## src/rtl/branch_pkg.sv

```systemverilog
// Shared definitions for the branch target buffer: next-PC source encodings
// and the prediction bundle carried from Fetch down to Execute.
package branch_pkg;

  localparam logic [1:0] PCSRC_SEQ    = 2'b00;
  localparam logic [1:0] PCSRC_BRANCH = 2'b01;
  localparam logic [1:0] PCSRC_JAL    = 2'b10;
  localparam logic [1:0] PCSRC_JALR   = 2'b11;

  typedef struct packed {
    logic        taken;
    logic [31:0] target;
  } pred_bundle_t;

  // Sequential successor of a PC; wraps modulo 2^32.
  function automatic logic [31:0] pc_plus4(input logic [31:0] pc);
    return pc + 32'd4;
  endfunction

endpackage

```

## src/rtl/btb_pred_pipe.sv

```systemverilog
// F->D->E prediction registers. FlushD beats StallD on the D register;
// the E register holds during StallD and is cleared by FlushE.
module btb_pred_pipe
  import branch_pkg::*;
(
  input  logic         clk,
  input  logic         reset,
  input  logic         stall_d,
  input  logic         flush_d,
  input  logic         flush_e,
  input  pred_bundle_t pred_f,
  output pred_bundle_t pred_e
);

  pred_bundle_t pred_p1;
  pred_bundle_t pred_p2;

  // Fetch -> Decode boundary
  always_ff @(posedge clk or posedge reset) begin
    if (reset) begin
      pred_p1 <= '0;
    end else if (flush_d) begin
      pred_p1 <= '0;
    end else if (!stall_d) begin
      pred_p1 <= pred_f;
    end
  end

  // Decode -> Execute boundary
  always_ff @(posedge clk or posedge reset) begin
    if (reset) begin
      pred_p2 <= '0;
    end else if (flush_e) begin
      pred_p2 <= '0;
    end else if (!stall_d) begin
      pred_p2 <= pred_p1;
    end
  end

  assign pred_e = pred_p2;

endmodule

```

## src/rtl/branch_target_buffer.sv

```systemverilog
// Direct-mapped branch target buffer: combinational Fetch lookup, prediction
// carried to Execute, resolution/redirect there, and table install/invalidate.
module branch_target_buffer
  import branch_pkg::*;
#(
  parameter int ENTRIES = 16
) (
  input  logic        clk,
  input  logic        reset,
  input  logic [31:0] PCF,
  input  logic        pred_taken,
  output logic        HitF,
  output logic        PredTakenF,
  output logic [31:0] PCNextPredF,
  input  logic        StallD,
  input  logic        FlushD,
  input  logic        FlushE,
  input  logic [31:0] PCE,
  input  logic [1:0]  PCsrcE,
  input  logic        BranchCondE,
  input  logic [31:0] PCTargetE,
  output logic        MispredictE,
  output logic [31:0] RedirectPCE
);

  localparam int IDX_W = $clog2(ENTRIES);
  localparam int TAG_W = 30 - IDX_W;

  logic [ENTRIES-1:0] valid_q;
  logic [TAG_W-1:0]   tag_mem    [ENTRIES];
  logic [31:0]        target_mem [ENTRIES];

  logic [IDX_W-1:0] idx_f;
  logic [TAG_W-1:0] tag_f;
  logic [31:0]      target_f;
  logic [IDX_W-1:0] idx_e;
  logic [TAG_W-1:0] tag_e;

  pred_bundle_t pred_f;
  pred_bundle_t pred_e;

  logic install_e;
  logic invalidate_e;

  assign idx_f    = PCF[IDX_W+1:2];
  assign tag_f    = PCF[31:IDX_W+2];
  assign idx_e    = PCE[IDX_W+1:2];
  assign tag_e    = PCE[31:IDX_W+2];
  assign target_f = target_mem[idx_f];

  // Fetch lookup reads the array directly, so a same-cycle write is not seen.
  assign HitF        = valid_q[idx_f] && (tag_mem[idx_f] == tag_f);
  assign PredTakenF  = HitF && pred_taken;
  assign PCNextPredF = PredTakenF ? target_f : pc_plus4(PCF);

  assign pred_f.taken  = PredTakenF;
  assign pred_f.target = target_f;

  btb_pred_pipe u_pred_pipe (
    .clk     (clk),
    .reset   (reset),
    .stall_d (StallD),
    .flush_d (FlushD),
    .flush_e (FlushE),
    .pred_f  (pred_f),
    .pred_e  (pred_e)
  );

  always_comb begin
    MispredictE = 1'b0;
    RedirectPCE = pc_plus4(PCE);
    case (PCsrcE)
      PCSRC_BRANCH: begin
        MispredictE = (pred_e.taken != BranchCondE) ||
                      (pred_e.taken && BranchCondE && (pred_e.target != PCTargetE));
        RedirectPCE = BranchCondE ? PCTargetE : pc_plus4(PCE);
      end
      PCSRC_SEQ: begin
        // A taken prediction on a non-branch means the entry is stale.
        MispredictE = pred_e.taken;
      end
      default: begin
        MispredictE = 1'b0;
      end
    endcase
  end

  assign install_e    = (PCsrcE == PCSRC_BRANCH) && BranchCondE;
  assign invalidate_e = (PCsrcE == PCSRC_SEQ) && pred_e.taken;

  always_ff @(posedge clk or posedge reset) begin
    if (reset) begin
      valid_q <= '0;
    end else if (install_e) begin
      valid_q[idx_e] <= 1'b1;
    end else if (invalidate_e) begin
      valid_q[idx_e] <= 1'b0;
    end
  end

  // Tag and target storage carry no reset; valid_q alone qualifies them.
  always_ff @(posedge clk) begin
    if (install_e) begin
      tag_mem[idx_e]    <= tag_e;
      target_mem[idx_e] <= PCTargetE;
    end
  end

endmodule

```

## config.mk

```make
export PLATFORM = ihp-sg13g2
export DESIGN_NAME = branch_target_buffer
export DESIGN_NICKNAME = d
export VERILOG_FILES = /design/src/rtl/branch_pkg.sv /design/src/rtl/btb_pred_pipe.sv /design/src/rtl/branch_target_buffer.sv
export SDC_FILE = /design/constraint.sdc
export NUM_CORES = 1
export LEC_CHECK = 0
export ABC_AREA = 1
export BUFFER_PORTS_ARGS = -buffer_cell sg13g2_buf_4
export CORE_UTILIZATION = 55
export DETAILED_ROUTE_END_ITERATION = 16
export PLACE_DENSITY_LB_ADDON = 0.05
export SETUP_SLACK_MARGIN = 0.15
export SLEW_MARGIN = 10
export SYNTH_ARGS = -nofsm -noshare
export SYNTH_HDL_FRONTEND = slang
export SYNTH_SLANG_ARGS = --single-unit
```

## constraint.sdc

```tcl
create_clock -name clk -period 2 [get_ports clk]
set_input_delay 0.1 -clock clk [delete_from_list [all_inputs] [get_ports clk]]
set_output_delay 0.1 -clock clk [all_outputs]
set_load 0.02 [all_outputs]
```

==> flow_results.xml, run 1 <==
<?xml version="1.0" encoding="UTF-8"?>
<metrics>
  <group name="floorplanning">
    <metric name="core_area" unit="um2">159000</metric>
    <metric name="tapCellCount" unit="">0</metric>
    <metric name="initial_core_util" unit="%">55.5</metric>
    <metric name="standard_cell_row_count" unit="">105</metric>
    <metric name="die-area" unit="um2">189000</metric>
    <metric name="fp.dieH" unit="um">435</metric>
    <metric name="io_pins" unit="">172</metric>
    <metric name="die_width" unit="um">435</metric>
  </group>
  <group name="min_path">
    <metric name="hold_class" unit="">in2reg</metric>
  </group>
  <group name="layout">
    <metric name="final-instance-count-excl-fill" unit="">7700</metric>
    <metric name="final_cell_mix" unit="">sg13g2_nand2_1 (1147), sg13g2_o21ai_1 (1120), sg13g2_dfrbpq_1 (1008)</metric>
    <metric name="drive_above_1_share" unit="%">11.9</metric>
    <metric name="layout.cells.most_common" unit="">sg13g2_nand2_1</metric>
    <metric name="areaGrowthSynthToFinish" unit="%">33.6</metric>
    <metric name="final_nets" unit="">7804</metric>
  </group>
  <group name="yosys">
    <metric name="synth_largest_area_cell" unit="">sg13g2_dfrbpq_1</metric>
    <metric name="primary_flip_flop_cell_chosen_by_synthesis_mapping" unit="">sg13g2_dfrbpq_1</metric>
    <metric name="per_instance_average_area_after_synthesis" unit="um2">15.8</metric>
    <metric name="synth_largest_type_area_fraction" unit="%">56.1</metric>
    <metric name="count_of_distinct_cell_types_in_the_synthesized_netlist" unit="">32</metric>
    <metric name="yosysSeqAreaShare" unit="%">56.1</metric>
    <metric name="yosysWarnings" unit="">1</metric>
    <metric name="synth_instances" unit="">5587</metric>
    <metric name="synth.cell_area" unit="um2">88100</metric>
    <metric name="synth.top_cells.by_area" unit="">sg13g2_dfrbpq_1 (56%), sg13g2_o21ai_1 (12%), sg13g2_nand2_1 (10%), sg13g2_nand3_1 (4.1%), sg13g2_buf_1 (3.7%)</metric>
    <metric name="synth-seq-cells" unit="">1010</metric>
  </group>
  <group name="global_routing">
    <metric name="first_global_vias" unit="">44600</metric>
    <metric name="antenna_found_initial" unit="">3</metric>
    <metric name="grt_first_pass_wirelength" unit="mm">348</metric>
    <metric name="globalRouteTotalUtil" unit="%">16.1</metric>
    <metric name="grt_max_degree" unit="">17</metric>
    <metric name="gr-total-overflow" unit="">0</metric>
  </group>
  <group name="place">
    <metric name="port_buffers" unit="">171</metric>
    <metric name="place.gp.congestion" unit="">0.566</metric>
    <metric name="detailed_place_hpwl" unit="mm">187</metric>
    <metric name="place.detailed.instances" unit="">7332</metric>
  </group>
  <group name="route">
    <metric name="drt_iter0_markers" unit="">4062</metric>
    <metric name="drt_first_pass_iters" unit="">6</metric>
    <metric name="detail_route.wl_per_cell" unit="um">32.2</metric>
    <metric name="detail-route-antenna-nets" unit="">0</metric>
    <metric name="detailroute.via_count" unit="">47500</metric>
    <metric name="drc" unit="">0</metric>
    <metric name="average_vias_per_placed_instance" unit="">6.17</metric>
    <metric name="routed_wirelength" unit="mm">248</metric>
  </group>
  <group name="timing">
    <metric name="worst_clock_skew" unit="ps">7.18</metric>
    <metric name="final_min_period_over_clock_period" unit="%">143</metric>
    <metric name="hold_violations" unit="">0</metric>
    <metric name="fmaxAchievable" unit="MHz">351</metric>
    <metric name="worstMarginPinSlew" unit="ps">524</metric>
    <metric name="timing.hold.ws" unit="ps">84.7</metric>
    <metric name="finalWorstSetupSlack" unit="ps">-852</metric>
    <metric name="fanout_violations" unit="">1</metric>
    <metric name="setup_violating_endpoint_count_in_the_final_report" unit="">228</metric>
    <metric name="finalWorstPathRequiredPeriod" unit="ps">2850</metric>
    <metric name="rsz0062_at_grt" unit="">true</metric>
    <metric name="max_slew_margin" unit="%">79.1</metric>
    <metric name="timing.final.max_slew_violations" unit="">0</metric>
  </group>
  <group name="setup_path">
    <metric name="timing.critical_path.slowest_stage_cell" unit="">sg13g2_nor2_2</metric>
    <metric name="worstPathArrival" unit="ps">2750</metric>
    <metric name="worst_ep_required_time" unit="ps">1900</metric>
    <metric name="count_of_buffer_and_inverter_cells_on_the_critical_path" unit="">22</metric>
    <metric name="crit_path_max_fanout" unit="">2</metric>
    <metric name="worst_path_most_repeated_cell" unit="">sg13g2_buf_1</metric>
    <metric name="critPathTopFamily" unit="">buffers and inverters</metric>
    <metric name="cp_slowest_stage_delay" unit="ps">170</metric>
    <metric name="timing.critical_path.to_type" unit="">output pin</metric>
    <metric name="critical_path.startpoint_type" unit="">input port</metric>
    <metric name="worst_path_class_setup" unit="">in2out</metric>
  </group>
  <group name="status">
    <metric name="violations" unit="">fanout limit, setup timing</metric>
    <metric name="status" unit="">finished, violations left</metric>
  </group>
  <group name="cts">
    <metric name="cts.sinks" unit="">1010</metric>
    <metric name="clk_pin_slew" unit="ps">20</metric>
    <metric name="ctsHtreeMaxLevel" unit="">5</metric>
    <metric name="tritoncts_clock_tree" unit="">built</metric>
    <metric name="clk_latency" unit="ps">410</metric>
    <metric name="cts_root_buffer" unit="">sg13g2_buf_16</metric>
    <metric name="clk_path_buf_depth" unit="">4</metric>
    <metric name="cts_buffers" unit="">176</metric>
  </group>
  <group name="power">
    <metric name="total_power" unit="mW">56.0</metric>
    <metric name="vdd_drop_max" unit="mV">29.6</metric>
    <metric name="power-per-cell-area" unit="nW/um2">476</metric>
    <metric name="cellLeakagePower" unit="nW">3450</metric>
  </group>
  <group name="job">
    <metric name="maxCapViolCount" unit="">0</metric>
  </group>
</metrics>
## state kept, by name, indices dropped and copies added, names as in the netlist
signal,flops
tag_mem,416
target_mem,512
u_pred_pipe.pred_e,33
u_pred_pipe.pred_p1,33
valid_q,16
## Yosys cell counts, drive strengths merged (19+ instances only)
master,instances
a22oi,153
dfrbpq,1010
nand3,399
xnor2,26
inv,210
o21ai,1120
a221oi,26
nand4,32
nand2b,344
nor2,193
a21oi,200
a21o,20
nand2,1239
buf,522
nor3,19
## cells by family after synthesis
family | after synthesis | share of synthesized area (%)
and+or+nand+nor | 2275 | 20.7
other | 1 | 0.00823
buffers and inverters | 732 | 6.05
xor gates and xnor gates | 40 | 0.659
muxes | 10 | 0.206
AOI/OAI and AO/OA | 1519 | 16.2
DFF | 1010 | 56.1
## area by class of cell
class                   count  area [um2]
inverters                 210        1180
diodes                      1        5.44
multi-input cells        3844       33800
repair buffers           1529       18500
tie cells                 928        6740
clock buffers             178        8070
flip-flops and latches   1010       49500
fillers                  6910       40900
## worst min-delay path, stage by stage
cell	delay, ps
sg13g2_buf_4	80
sg13g2_inv_2	40
sg13g2_buf_1	140
sg13g2_o21ai_1	90
## through the flow
stage / util (%) / setup TNS, ps / area (um2) / worst slack, ps
2_1_floorplan: - / -596 / 95100 / -171
3_3_place_gp: 65.4 / -35260 / 104000 / -787
3_5_place_dp: 65.4 / -43590 / 104000 / -863
4_1_cts: 71.9 / -25680 / 114000 / -710
5_1_grt: 74.2 / -96350 / 118000 / -985
6_report: 74.2 / -91080 / 118000 / -852
## layer usage
metal	part of all wire [%]	up-vias	GRT usage [%]	wire, um
Metal5	0.33	-	0.142	816
Metal4	9.5	58	1.87	23500
Metal3	43	2391	25.5	106000
Metal2	47	22200	38.3	117000
Metal1	-	22800	-	-
## what timing repair did
action	CTS	global route
cloned	0	0
hold buffers	42	0
setup endpoints to repair	66	247
gates resized for setup	135	360
setup buffers	85	62
endpoints found under the hold margin	84	0
pin swaps	25	51
## report_power, final
| part | internal [mW] | switching (mW) | total [mW] |
|---|---|---|---|
| Combinational | 2.15 | 2.89 | 5.04 |
| Clock | 13.0 | 6.44 | 19.4 |
| Sequential | 30.7 | 0.896 | 31.6 |
| Total | 45.8 | 10.2 | 56.0 |
## path summary, 6_finish.rpt
path | start | end | slack [ps] | cells past startpoint
worst max-delay path | PCF[4] | PCNextPredF[15] | -850 | 30
worst min-delay path | PCE[7] | tag_mem[15][1] | 80 | 4
worst max register to register | tag_mem[9][19] | u_pred_pipe.pred_p1[32] | -40 | 15
worst min register to register | target_mem[13][7] | target_mem[13][7] | 280 | 2
max in group asynchronous | reset | u_pred_pipe.pred_p1[10] | 1360 | 4
min in group asynchronous | reset | u_pred_pipe.pred_p1[24] | 120 | 2
Power figures use the tool's default switching activity.
==> run 2, diff against run 1 <==
Settings changed: RECOVER_POWER from default to 100.
==> run 2 against run 1 <==
  * The run still ends with fanout limit, setup timing unresolved
  * Cell count did not move
  * Final area down 0.53%
  * First-iteration DRC count shrank 1.6%
  * Critical endpoint is now PCNextPredF[14]
  * Largest power group unchanged
==> flow_results.xml, run 2 (synthesis results as in run 1) <==
<?xml version="1.0" encoding="UTF-8"?>
<metrics>
  <group name="layout">
    <metric name="areaGrowthSynthToFinish" unit="%">32.9</metric>
    <metric name="final_util" unit="%">73.8</metric>
    <metric name="drive_above_1_share" unit="%">10.4</metric>
    <metric name="final_cell_mix" unit="">sg13g2_nand2_1 (1148), sg13g2_o21ai_1 (1120), sg13g2_dfrbpq_1 (1008)</metric>
    <metric name="largest_register_ffs" unit="">512</metric>
    <metric name="final_nets" unit="">7804</metric>
    <metric name="reg_top3" unit="">target_mem: 512 flops, tag_mem: 416 flops</metric>
    <metric name="final-instance-count-excl-fill" unit="">7700</metric>
    <metric name="final_design_area_no_fill" unit="um2">117000</metric>
    <metric name="layout.cells.most_common" unit="">sg13g2_nand2_1</metric>
    <metric name="largest-register" unit="">target_mem</metric>
  </group>
  <group name="route">
    <metric name="drt_first_pass_iters" unit="">7</metric>
    <metric name="drc" unit="">0</metric>
    <metric name="average_vias_per_placed_instance" unit="">6.16</metric>
    <metric name="detail_route.wl_per_cell" unit="um">32.2</metric>
    <metric name="routed_wirelength" unit="mm">248</metric>
    <metric name="detailroute.via_count" unit="">47400</metric>
    <metric name="detail-route-antenna-nets" unit="">0</metric>
    <metric name="drt_iter0_markers" unit="">3996</metric>
  </group>
  <group name="timing">
    <metric name="hold_violations" unit="">0</metric>
    <metric name="setup_violating_endpoint_count_in_the_final_report" unit="">235</metric>
    <metric name="worst_clock_skew" unit="ps">7.45</metric>
    <metric name="fanout_violations" unit="">1</metric>
    <metric name="fmaxAchievable" unit="MHz">354</metric>
    <metric name="worstMarginPinSlew" unit="ps">535</metric>
    <metric name="rsz0062_at_grt" unit="">true</metric>
    <metric name="timing.final.max_slew_violations" unit="">0</metric>
    <metric name="finalWorstSetupSlack" unit="ps">-825</metric>
    <metric name="timing.hold.ws" unit="ps">80.0</metric>
    <metric name="max_slew_margin" unit="%">78.7</metric>
    <metric name="final.setup.tns" unit="ps">-109960</metric>
    <metric name="finalWorstPathRequiredPeriod" unit="ps">2820</metric>
    <metric name="final_min_period_over_clock_period" unit="%">141</metric>
  </group>
  <group name="floorplanning">
    <metric name="fp.dieH" unit="um">435</metric>
    <metric name="core_area" unit="um2">159000</metric>
    <metric name="io_pins" unit="">172</metric>
    <metric name="die-area" unit="um2">189000</metric>
    <metric name="die_width" unit="um">435</metric>
    <metric name="standard_cell_row_count" unit="">105</metric>
    <metric name="tapCellCount" unit="">0</metric>
    <metric name="initial_core_util" unit="%">55.5</metric>
  </group>
  <group name="status">
    <metric name="violations" unit="">fanout limit, setup timing</metric>
    <metric name="status" unit="">finished, violations left</metric>
  </group>
  <group name="cts">
    <metric name="cts_buffers" unit="">176</metric>
    <metric name="clk_path_buf_depth" unit="">4</metric>
    <metric name="tritoncts_clock_tree" unit="">built</metric>
    <metric name="clk_latency" unit="ps">410</metric>
    <metric name="ctsHtreeMaxLevel" unit="">5</metric>
    <metric name="cts.sinks" unit="">1010</metric>
    <metric name="clk_pin_slew" unit="ps">20</metric>
    <metric name="cts_root_buffer" unit="">sg13g2_buf_16</metric>
  </group>
  <group name="place">
    <metric name="post-place-ws" unit="ps">-863</metric>
    <metric name="detailed_place_hpwl" unit="mm">187</metric>
    <metric name="port_buffers" unit="">171</metric>
    <metric name="place.gp.congestion" unit="">0.566</metric>
    <metric name="place.detailed.instances" unit="">7332</metric>
    <metric name="detailed_place.area" unit="um2">104000</metric>
  </group>
  <group name="power">
    <metric name="vdd_drop_max" unit="mV">14.5</metric>
    <metric name="total_power" unit="mW">56.0</metric>
    <metric name="power-per-cell-area" unit="nW/um2">478</metric>
    <metric name="cellLeakagePower" unit="nW">3470</metric>
  </group>
  <group name="setup_path">
    <metric name="regToRegEndpoint" unit="">u_pred_pipe.pred_p1[32]</metric>
    <metric name="timing.critical_path.slowest_stage_cell" unit="">sg13g2_nor2_2</metric>
    <metric name="crit_path_max_fanout" unit="">2</metric>
    <metric name="worst_ep_required_time" unit="ps">1900</metric>
    <metric name="critical_path.startpoint_type" unit="">input port</metric>
    <metric name="worst-r2r-setup-slack" unit="ps">-40</metric>
    <metric name="timing.critical_path.to_type" unit="">output pin</metric>
    <metric name="cp_slowest_stage_delay" unit="ps">160</metric>
    <metric name="worst_r2r_startpoint" unit="">tag_mem[9][19]</metric>
    <metric name="worst_path_class_setup" unit="">in2out</metric>
    <metric name="worstPathArrival" unit="ps">2720</metric>
    <metric name="worst_path_most_repeated_cell" unit="">sg13g2_buf_1</metric>
    <metric name="ff2ff_path_depth" unit="">15</metric>
  </group>
  <group name="global_routing">
    <metric name="grt_max_degree" unit="">17</metric>
    <metric name="first_global_vias" unit="">44600</metric>
    <metric name="globalRouteTotalUtil" unit="%">16.1</metric>
    <metric name="antenna_found_initial" unit="">3</metric>
    <metric name="gr-total-overflow" unit="">0</metric>
    <metric name="grt_first_pass_wirelength" unit="mm">348</metric>
  </group>
  <group name="min_path">
    <metric name="whs_path_depth" unit="">4</metric>
    <metric name="hold_class" unit="">in2reg</metric>
    <metric name="hold-path-endpoint" unit="">tag_mem[15][1]</metric>
    <metric name="holdCritStartpoint" unit="">PCE[7]</metric>
  </group>
  <group name="job">
    <metric name="maxCapViolCount" unit="">0</metric>
  </group>
</metrics>
==> run 2: cell count changes in the layout (fill, tap and decap cells not counted), moves of 2 or more <==
cell / delta
sg13g2_buf_1: +104
sg13g2_buf_16: -2
sg13g2_buf_2: -49
sg13g2_buf_4: -51
sg13g2_buf_8: -6
sg13g2_dlygate4sd2_1: +4
==> run 2: worst max-delay path by stage <==
stage	start	endpoint	slack, ps	cells past startpoint
after detailed placement	PCF[3]	PCNextPredF[11]	-860	20
final	PCF[4]	PCNextPredF[14]	-820	30
after floorplan	PCF[3]	PCNextPredF[29]	-170	21
after global routing	PCF[5]	PCNextPredF[15]	-990	30
after CTS	tag_mem[13][19]	PCNextPredF[6]	-710	17
after global placement	PCF[3]	PCNextPredF[12]	-790	21
==> run 2: timing repair <==
item,in CTS,in global routing
cloned,0,0
endpoints found under the hold margin,84,0
setup endpoints to repair,66,247
pin swaps,25,51
resized for setup,135,360
hold buffers,42,0
setup buffers,85,62
==> run 2: worst max-delay path, delay by kind of cell <==
kind,cells,cell delay (ps)
buffers and inverters,23,1780
and+or+nand+nor,5,620
AOI/OAI and AO/OA,1,120
xor gates and xnor gates,1,90
==> run 2: report_power, final <==
| group | internal [mW] | total (mW) | switching [mW] |
|---|---|---|---|
| clock network | 13.0 | 19.4 | 6.46 |
| registers | 30.7 | 31.6 | 0.896 |
| logic | 2.12 | 5.01 | 2.89 |
| total | 45.8 | 56.0 | 10.2 |
==> run 2: final cells by class <==
class,count,area (um2)
diodes,1,5.44
inverters,210,1180
multi-input cells,3844,33700
clock buffers,178,8070
fillers,6990,41500
repair buffers,1529,17900
flip-flops and latches,1010,49500
tie cells,928,6740
==> run 2: metal layers <==
| layer | routed length, um | vias to the layer above | track usage, % |
|---|---|---|---|
| Metal1 | - | 22800 | - |
| Metal2 | 118000 | 22200 | 38.3 |
| Metal3 | 106000 | 2320 | 25.5 |
| Metal4 | 22400 | 67 | 1.87 |
| Metal5 | 922 | - | 0.142 |
==> run 3, diff against run 2 <==
Settings changed: CTS_CLUSTER_SIZE from default to 6, REMOVE_ABC_BUFFERS from default to 1, SYNTH_HIERARCHICAL from default to 1.
==> run 3 against run 2 <==
  * The run still ends with fanout limit, setup timing unresolved
  * Critical path depth fell by 8
  * Non-clock buffer count decreased by 140
  * Clock skew increased by 4.5 ps
  * Sequential power hardly changed
  * Sequential share of layout area rose by 0.53 points
  * Global-route usage grew 0.27 points
  * Routed wire length decreased by 0.57%
  * Count of clock-buffer cells in the layout grew 49
  * First-iteration DRC count down 3.8%
  * Utilization decreased by 1.2 points
  * Register-to-register slack got worse by 60 ps
  * Critical path type unchanged
  * Largest power group unchanged
==> flow_results.xml, run 3 <==
<?xml version="1.0" encoding="UTF-8"?>
<metrics>
  <group name="yosys">
    <metric name="primary_flip_flop_cell_chosen_by_synthesis_mapping" unit="">sg13g2_dfrbpq_1</metric>
    <metric name="synth_largest_area_cell" unit="">sg13g2_dfrbpq_1</metric>
    <metric name="count_of_distinct_cell_types_in_the_synthesized_netlist" unit="">33</metric>
    <metric name="xor_xnor_share_of_the_synthesized_area" unit="%">0.622</metric>
    <metric name="yosysMostFrequentCell" unit="">sg13g2_nand2_1</metric>
    <metric name="post_synth_mux_area_share" unit="%">0.123</metric>
    <metric name="synth.cell_area" unit="um2">88700</metric>
    <metric name="largest_family_of_logic_cells_by_synthesized_area" unit="">simple AND/OR/NAND/NOR gates</metric>
    <metric name="synth-seq-cells" unit="">1010</metric>
    <metric name="yosysWarnings" unit="">4</metric>
    <metric name="synth_instances" unit="">5635</metric>
    <metric name="yosysSeqAreaShare" unit="%">55.8</metric>
    <metric name="synth_largest_type_area_fraction" unit="%">55.8</metric>
    <metric name="synth_compound_area_share" unit="%">15.4</metric>
    <metric name="synth.top_cells.by_area" unit="">sg13g2_dfrbpq_1 (56%), sg13g2_o21ai_1 (11%), sg13g2_nand2_1 (10%), sg13g2_nand3_1 (5.1%), sg13g2_buf_1 (3.5%)</metric>
    <metric name="simple_gate_share_of_the_synthesized_area" unit="%">22.2</metric>
    <metric name="commonest_cells_post_synth" unit="">sg13g2_nand2_1 (1221), sg13g2_o21ai_1 (1073), sg13g2_dfrbpq_1 (1010), sg13g2_nand3_1 (499), sg13g2_buf_1 (431)</metric>
    <metric name="per_instance_average_area_after_synthesis" unit="um2">15.7</metric>
  </group>
  <group name="timing">
    <metric name="fanout_violations" unit="">1</metric>
    <metric name="max_slew_margin" unit="%">78.5</metric>
    <metric name="hold_violations" unit="">0</metric>
    <metric name="final_min_period_over_clock_period" unit="%">127</metric>
    <metric name="worstMarginPinSlew" unit="ps">539</metric>
    <metric name="finalWorstPathRequiredPeriod" unit="ps">2530</metric>
    <metric name="setup_violating_endpoint_count_in_the_final_report" unit="">55</metric>
    <metric name="timing.hold.ws" unit="ps">75.2</metric>
    <metric name="finalWorstSetupSlack" unit="ps">-532</metric>
    <metric name="worst_clock_skew" unit="ps">12.0</metric>
    <metric name="final.setup.tns" unit="ps">-20490</metric>
    <metric name="fmaxAchievable" unit="MHz">395</metric>
    <metric name="timing.final.max_slew_violations" unit="">0</metric>
    <metric name="rsz0062_at_grt" unit="">true</metric>
  </group>
  <group name="power">
    <metric name="power_switching" unit="mW">10.9</metric>
    <metric name="clockPowerShare" unit="%">39.3</metric>
    <metric name="power_switching_share" unit="%">18.1</metric>
    <metric name="pwr-share-comb" unit="%">8.0</metric>
    <metric name="intPower" unit="mW">49.2</metric>
    <metric name="sequentialPowerShare" unit="%">52.6</metric>
    <metric name="vdd_drop_max" unit="mV">36.0</metric>
    <metric name="power-per-cell-area" unit="nW/um2">519</metric>
    <metric name="cellLeakagePower" unit="nW">3550</metric>
  </group>
  <group name="global_routing">
    <metric name="grt_max_degree" unit="">17</metric>
    <metric name="gr-total-overflow" unit="">0</metric>
    <metric name="grt_first_pass_wirelength" unit="mm">357</metric>
    <metric name="antenna_found_initial" unit="">1</metric>
    <metric name="globalRouteTotalUtil" unit="%">16.4</metric>
    <metric name="first_global_vias" unit="">45600</metric>
  </group>
  <group name="floorplanning">
    <metric name="core_area" unit="um2">159000</metric>
    <metric name="io_pins" unit="">172</metric>
    <metric name="initial_core_util" unit="%">55.7</metric>
    <metric name="tapCellCount" unit="">0</metric>
    <metric name="die-area" unit="um2">191000</metric>
    <metric name="die_width" unit="um">437</metric>
    <metric name="fp.dieH" unit="um">437</metric>
    <metric name="standard_cell_row_count" unit="">105</metric>
  </group>
  <group name="layout">
    <metric name="areaGrowthSynthToFinish" unit="%">30.4</metric>
    <metric name="register_area" unit="um2">49500</metric>
    <metric name="fill_cells" unit="">7255</metric>
    <metric name="reg_top3" unit="">target_mem: 512 flops, tag_mem: 416 flops</metric>
    <metric name="layout.cells.most_common" unit="">sg13g2_nand2_1</metric>
    <metric name="drive_above_1_share" unit="%">9.46</metric>
    <metric name="largest_register_ffs" unit="">512</metric>
    <metric name="largest-register" unit="">target_mem</metric>
    <metric name="antennaDiodeCount" unit="">0</metric>
    <metric name="final_cell_mix" unit="">sg13g2_nand2_1 (1195), sg13g2_o21ai_1 (1073), sg13g2_dfrbpq_1 (1005)</metric>
    <metric name="final_util" unit="%">72.7</metric>
    <metric name="final_nets" unit="">7751</metric>
    <metric name="multi_input_area" unit="um2">34300</metric>
  </group>
  <group name="setup_path">
    <metric name="cp_slowest_stage_delay" unit="ps">200</metric>
    <metric name="timing.critical_path.slowest_stage_cell" unit="">sg13g2_buf_2</metric>
    <metric name="worst_path_most_repeated_cell" unit="">sg13g2_nand3_1</metric>
    <metric name="worst_path_class_setup" unit="">in2out</metric>
    <metric name="worstPathCellList" unit="">buf_4, inv_1, buf_2, buf_2, buf_8, nand3_1, nand3_1, nand3_1, buf_4, nand3_1, nand2_1, nor2_1, nand3b_1, nor3_2, nand3_1, buf_4, inv_8, buf_16, buf_16, nand2_2, o21ai_1, buf_4</metric>
    <metric name="critical_path.startpoint_type" unit="">input port</metric>
    <metric name="count_of_buffer_and_inverter_cells_on_the_critical_path" unit="">11</metric>
    <metric name="worst_ep_required_time" unit="ps">1900</metric>
    <metric name="worstPathArrival" unit="ps">2430</metric>
    <metric name="critPathTopFamily" unit="">buffers and inverters</metric>
    <metric name="crit_path_max_fanout" unit="">8</metric>
    <metric name="timing.critical_path.to_type" unit="">output pin</metric>
  </group>
  <group name="route">
    <metric name="drc" unit="">0</metric>
    <metric name="drt_first_pass_iters" unit="">5</metric>
    <metric name="drt_iter0_markers" unit="">3843</metric>
    <metric name="routed_wirelength" unit="mm">246</metric>
    <metric name="average_vias_per_placed_instance" unit="">6.13</metric>
    <metric name="detail-route-antenna-nets" unit="">0</metric>
    <metric name="detail_route.wl_per_cell" unit="um">32.2</metric>
    <metric name="detailroute.via_count" unit="">46900</metric>
  </group>
  <group name="cts">
    <metric name="clk_path_buf_depth" unit="">4</metric>
    <metric name="clk_pin_slew" unit="ps">20</metric>
    <metric name="tritoncts_clock_tree" unit="">built</metric>
    <metric name="clk_latency" unit="ps">420</metric>
    <metric name="cts.sinks" unit="">1010</metric>
    <metric name="cts_root_buffer" unit="">sg13g2_buf_16</metric>
    <metric name="cts_buffers" unit="">218</metric>
    <metric name="ctsHtreeMaxLevel" unit="">5</metric>
  </group>
  <group name="status">
    <metric name="status" unit="">finished, violations left</metric>
    <metric name="violations" unit="">fanout limit, setup timing</metric>
  </group>
  <group name="min_path">
    <metric name="hold_class" unit="">in2reg</metric>
  </group>
  <group name="place">
    <metric name="place.gp.congestion" unit="">0.552</metric>
    <metric name="detailed_place_hpwl" unit="mm">190</metric>
    <metric name="port_buffers" unit="">171</metric>
  </group>
  <group name="job">
    <metric name="maxCapViolCount" unit="">0</metric>
  </group>
</metrics>
## run 3: path summary, 6_finish.rpt
path	startpoint	end	slack (ps)	cells after the start
worst max-delay path	PCF[3]	PCNextPredF[2]	-530	22
worst min-delay path	PCE[9]	tag_mem[5][3]	80	4
worst max register to register	tag_mem[9][21]	u_pred_pipe/pred_p1[32]	-100	21
worst min register to register	target_mem[1][1]	target_mem[1][1]	280	2
max in group asynchronous	reset	u_pred_pipe/pred_p1[18]	1030	5
min in group asynchronous	reset	u_pred_pipe/pred_e[14]	400	3
## run 3: power groups by stage
stage | clock network, mW | registers [mW] | logic (mW)
final | 23.6 | 31.6 | 4.82
after detailed placement | 0 | 31.8 | 4.57
after floorplan | 0 | 31.4 | 2.82
after global placement | 0 | 31.7 | 4.45
after global routing | 24.3 | 31.8 | 5.32
after CTS | 23.5 | 31.6 | 4.72
## run 3: cell type report
| type | count | area share (%) |
|---|---|---|
| sequential | 1010 | 42.8 |
| multi-input combinational | 3929 | 29.6 |
| timing repair buffer | 1389 | 12.1 |
| clock buffer | 227 | 8.90 |
| tie | 928 | 5.82 |
| inverter | 170 | 0.820 |
| clock inverter | 1 | 0.00941 |
## run 3: layer usage
| layer | GRT usage, % | vias to the layer above | routed length [um] |
|---|---|---|---|
| Metal5 | 0.109 | - | 760 |
| Metal4 | 1.16 | 43 | 17300 |
| Metal3 | 27.2 | 1934 | 112000 |
| Metal2 | 38.1 | 22100 | 116000 |
| Metal1 | - | 22900 | - |
## run 3: kinds of logic after synthesis
family,count (synthesis)
mux,6
buf+inv,695
simple gates,2419
xor+xnor,38
other cells,1
flops,1010
compound gates,1466
## run 3: timing repair
item / in CTS / in global routing
pin swaps: 38 / 35
gates resized for setup: 95 / 66
hold endpoints to repair: 120 / 0
hold buffers: 49 / 0
setup buffers: 44 / 15
gates cloned: 0 / 0
setup endpoints to repair: 59 / 68
## run 3: worst register-to-register path, delay by kind of cell (launching register included)
kind          cells  stage delay (ps)
buf+inv           8              570
flops             1              190
simple gates     13             1220
## run 3: per-stage QoR
step / instance area [um2] / total power, mW / setup slack, ps / std cells
detailed placement: 104000 / 36.3 / -757 / 7318
global route: 116000 / 61.4 / -782 / 7654
CTS: 116000 / 59.8 / -531 / 7639
floorplan: 91200 / 34.3 / -7490 / 6037
global placement: 104000 / 36.2 / -665 / 7318
finish: 116000 / 60.1 / -532 / 7654
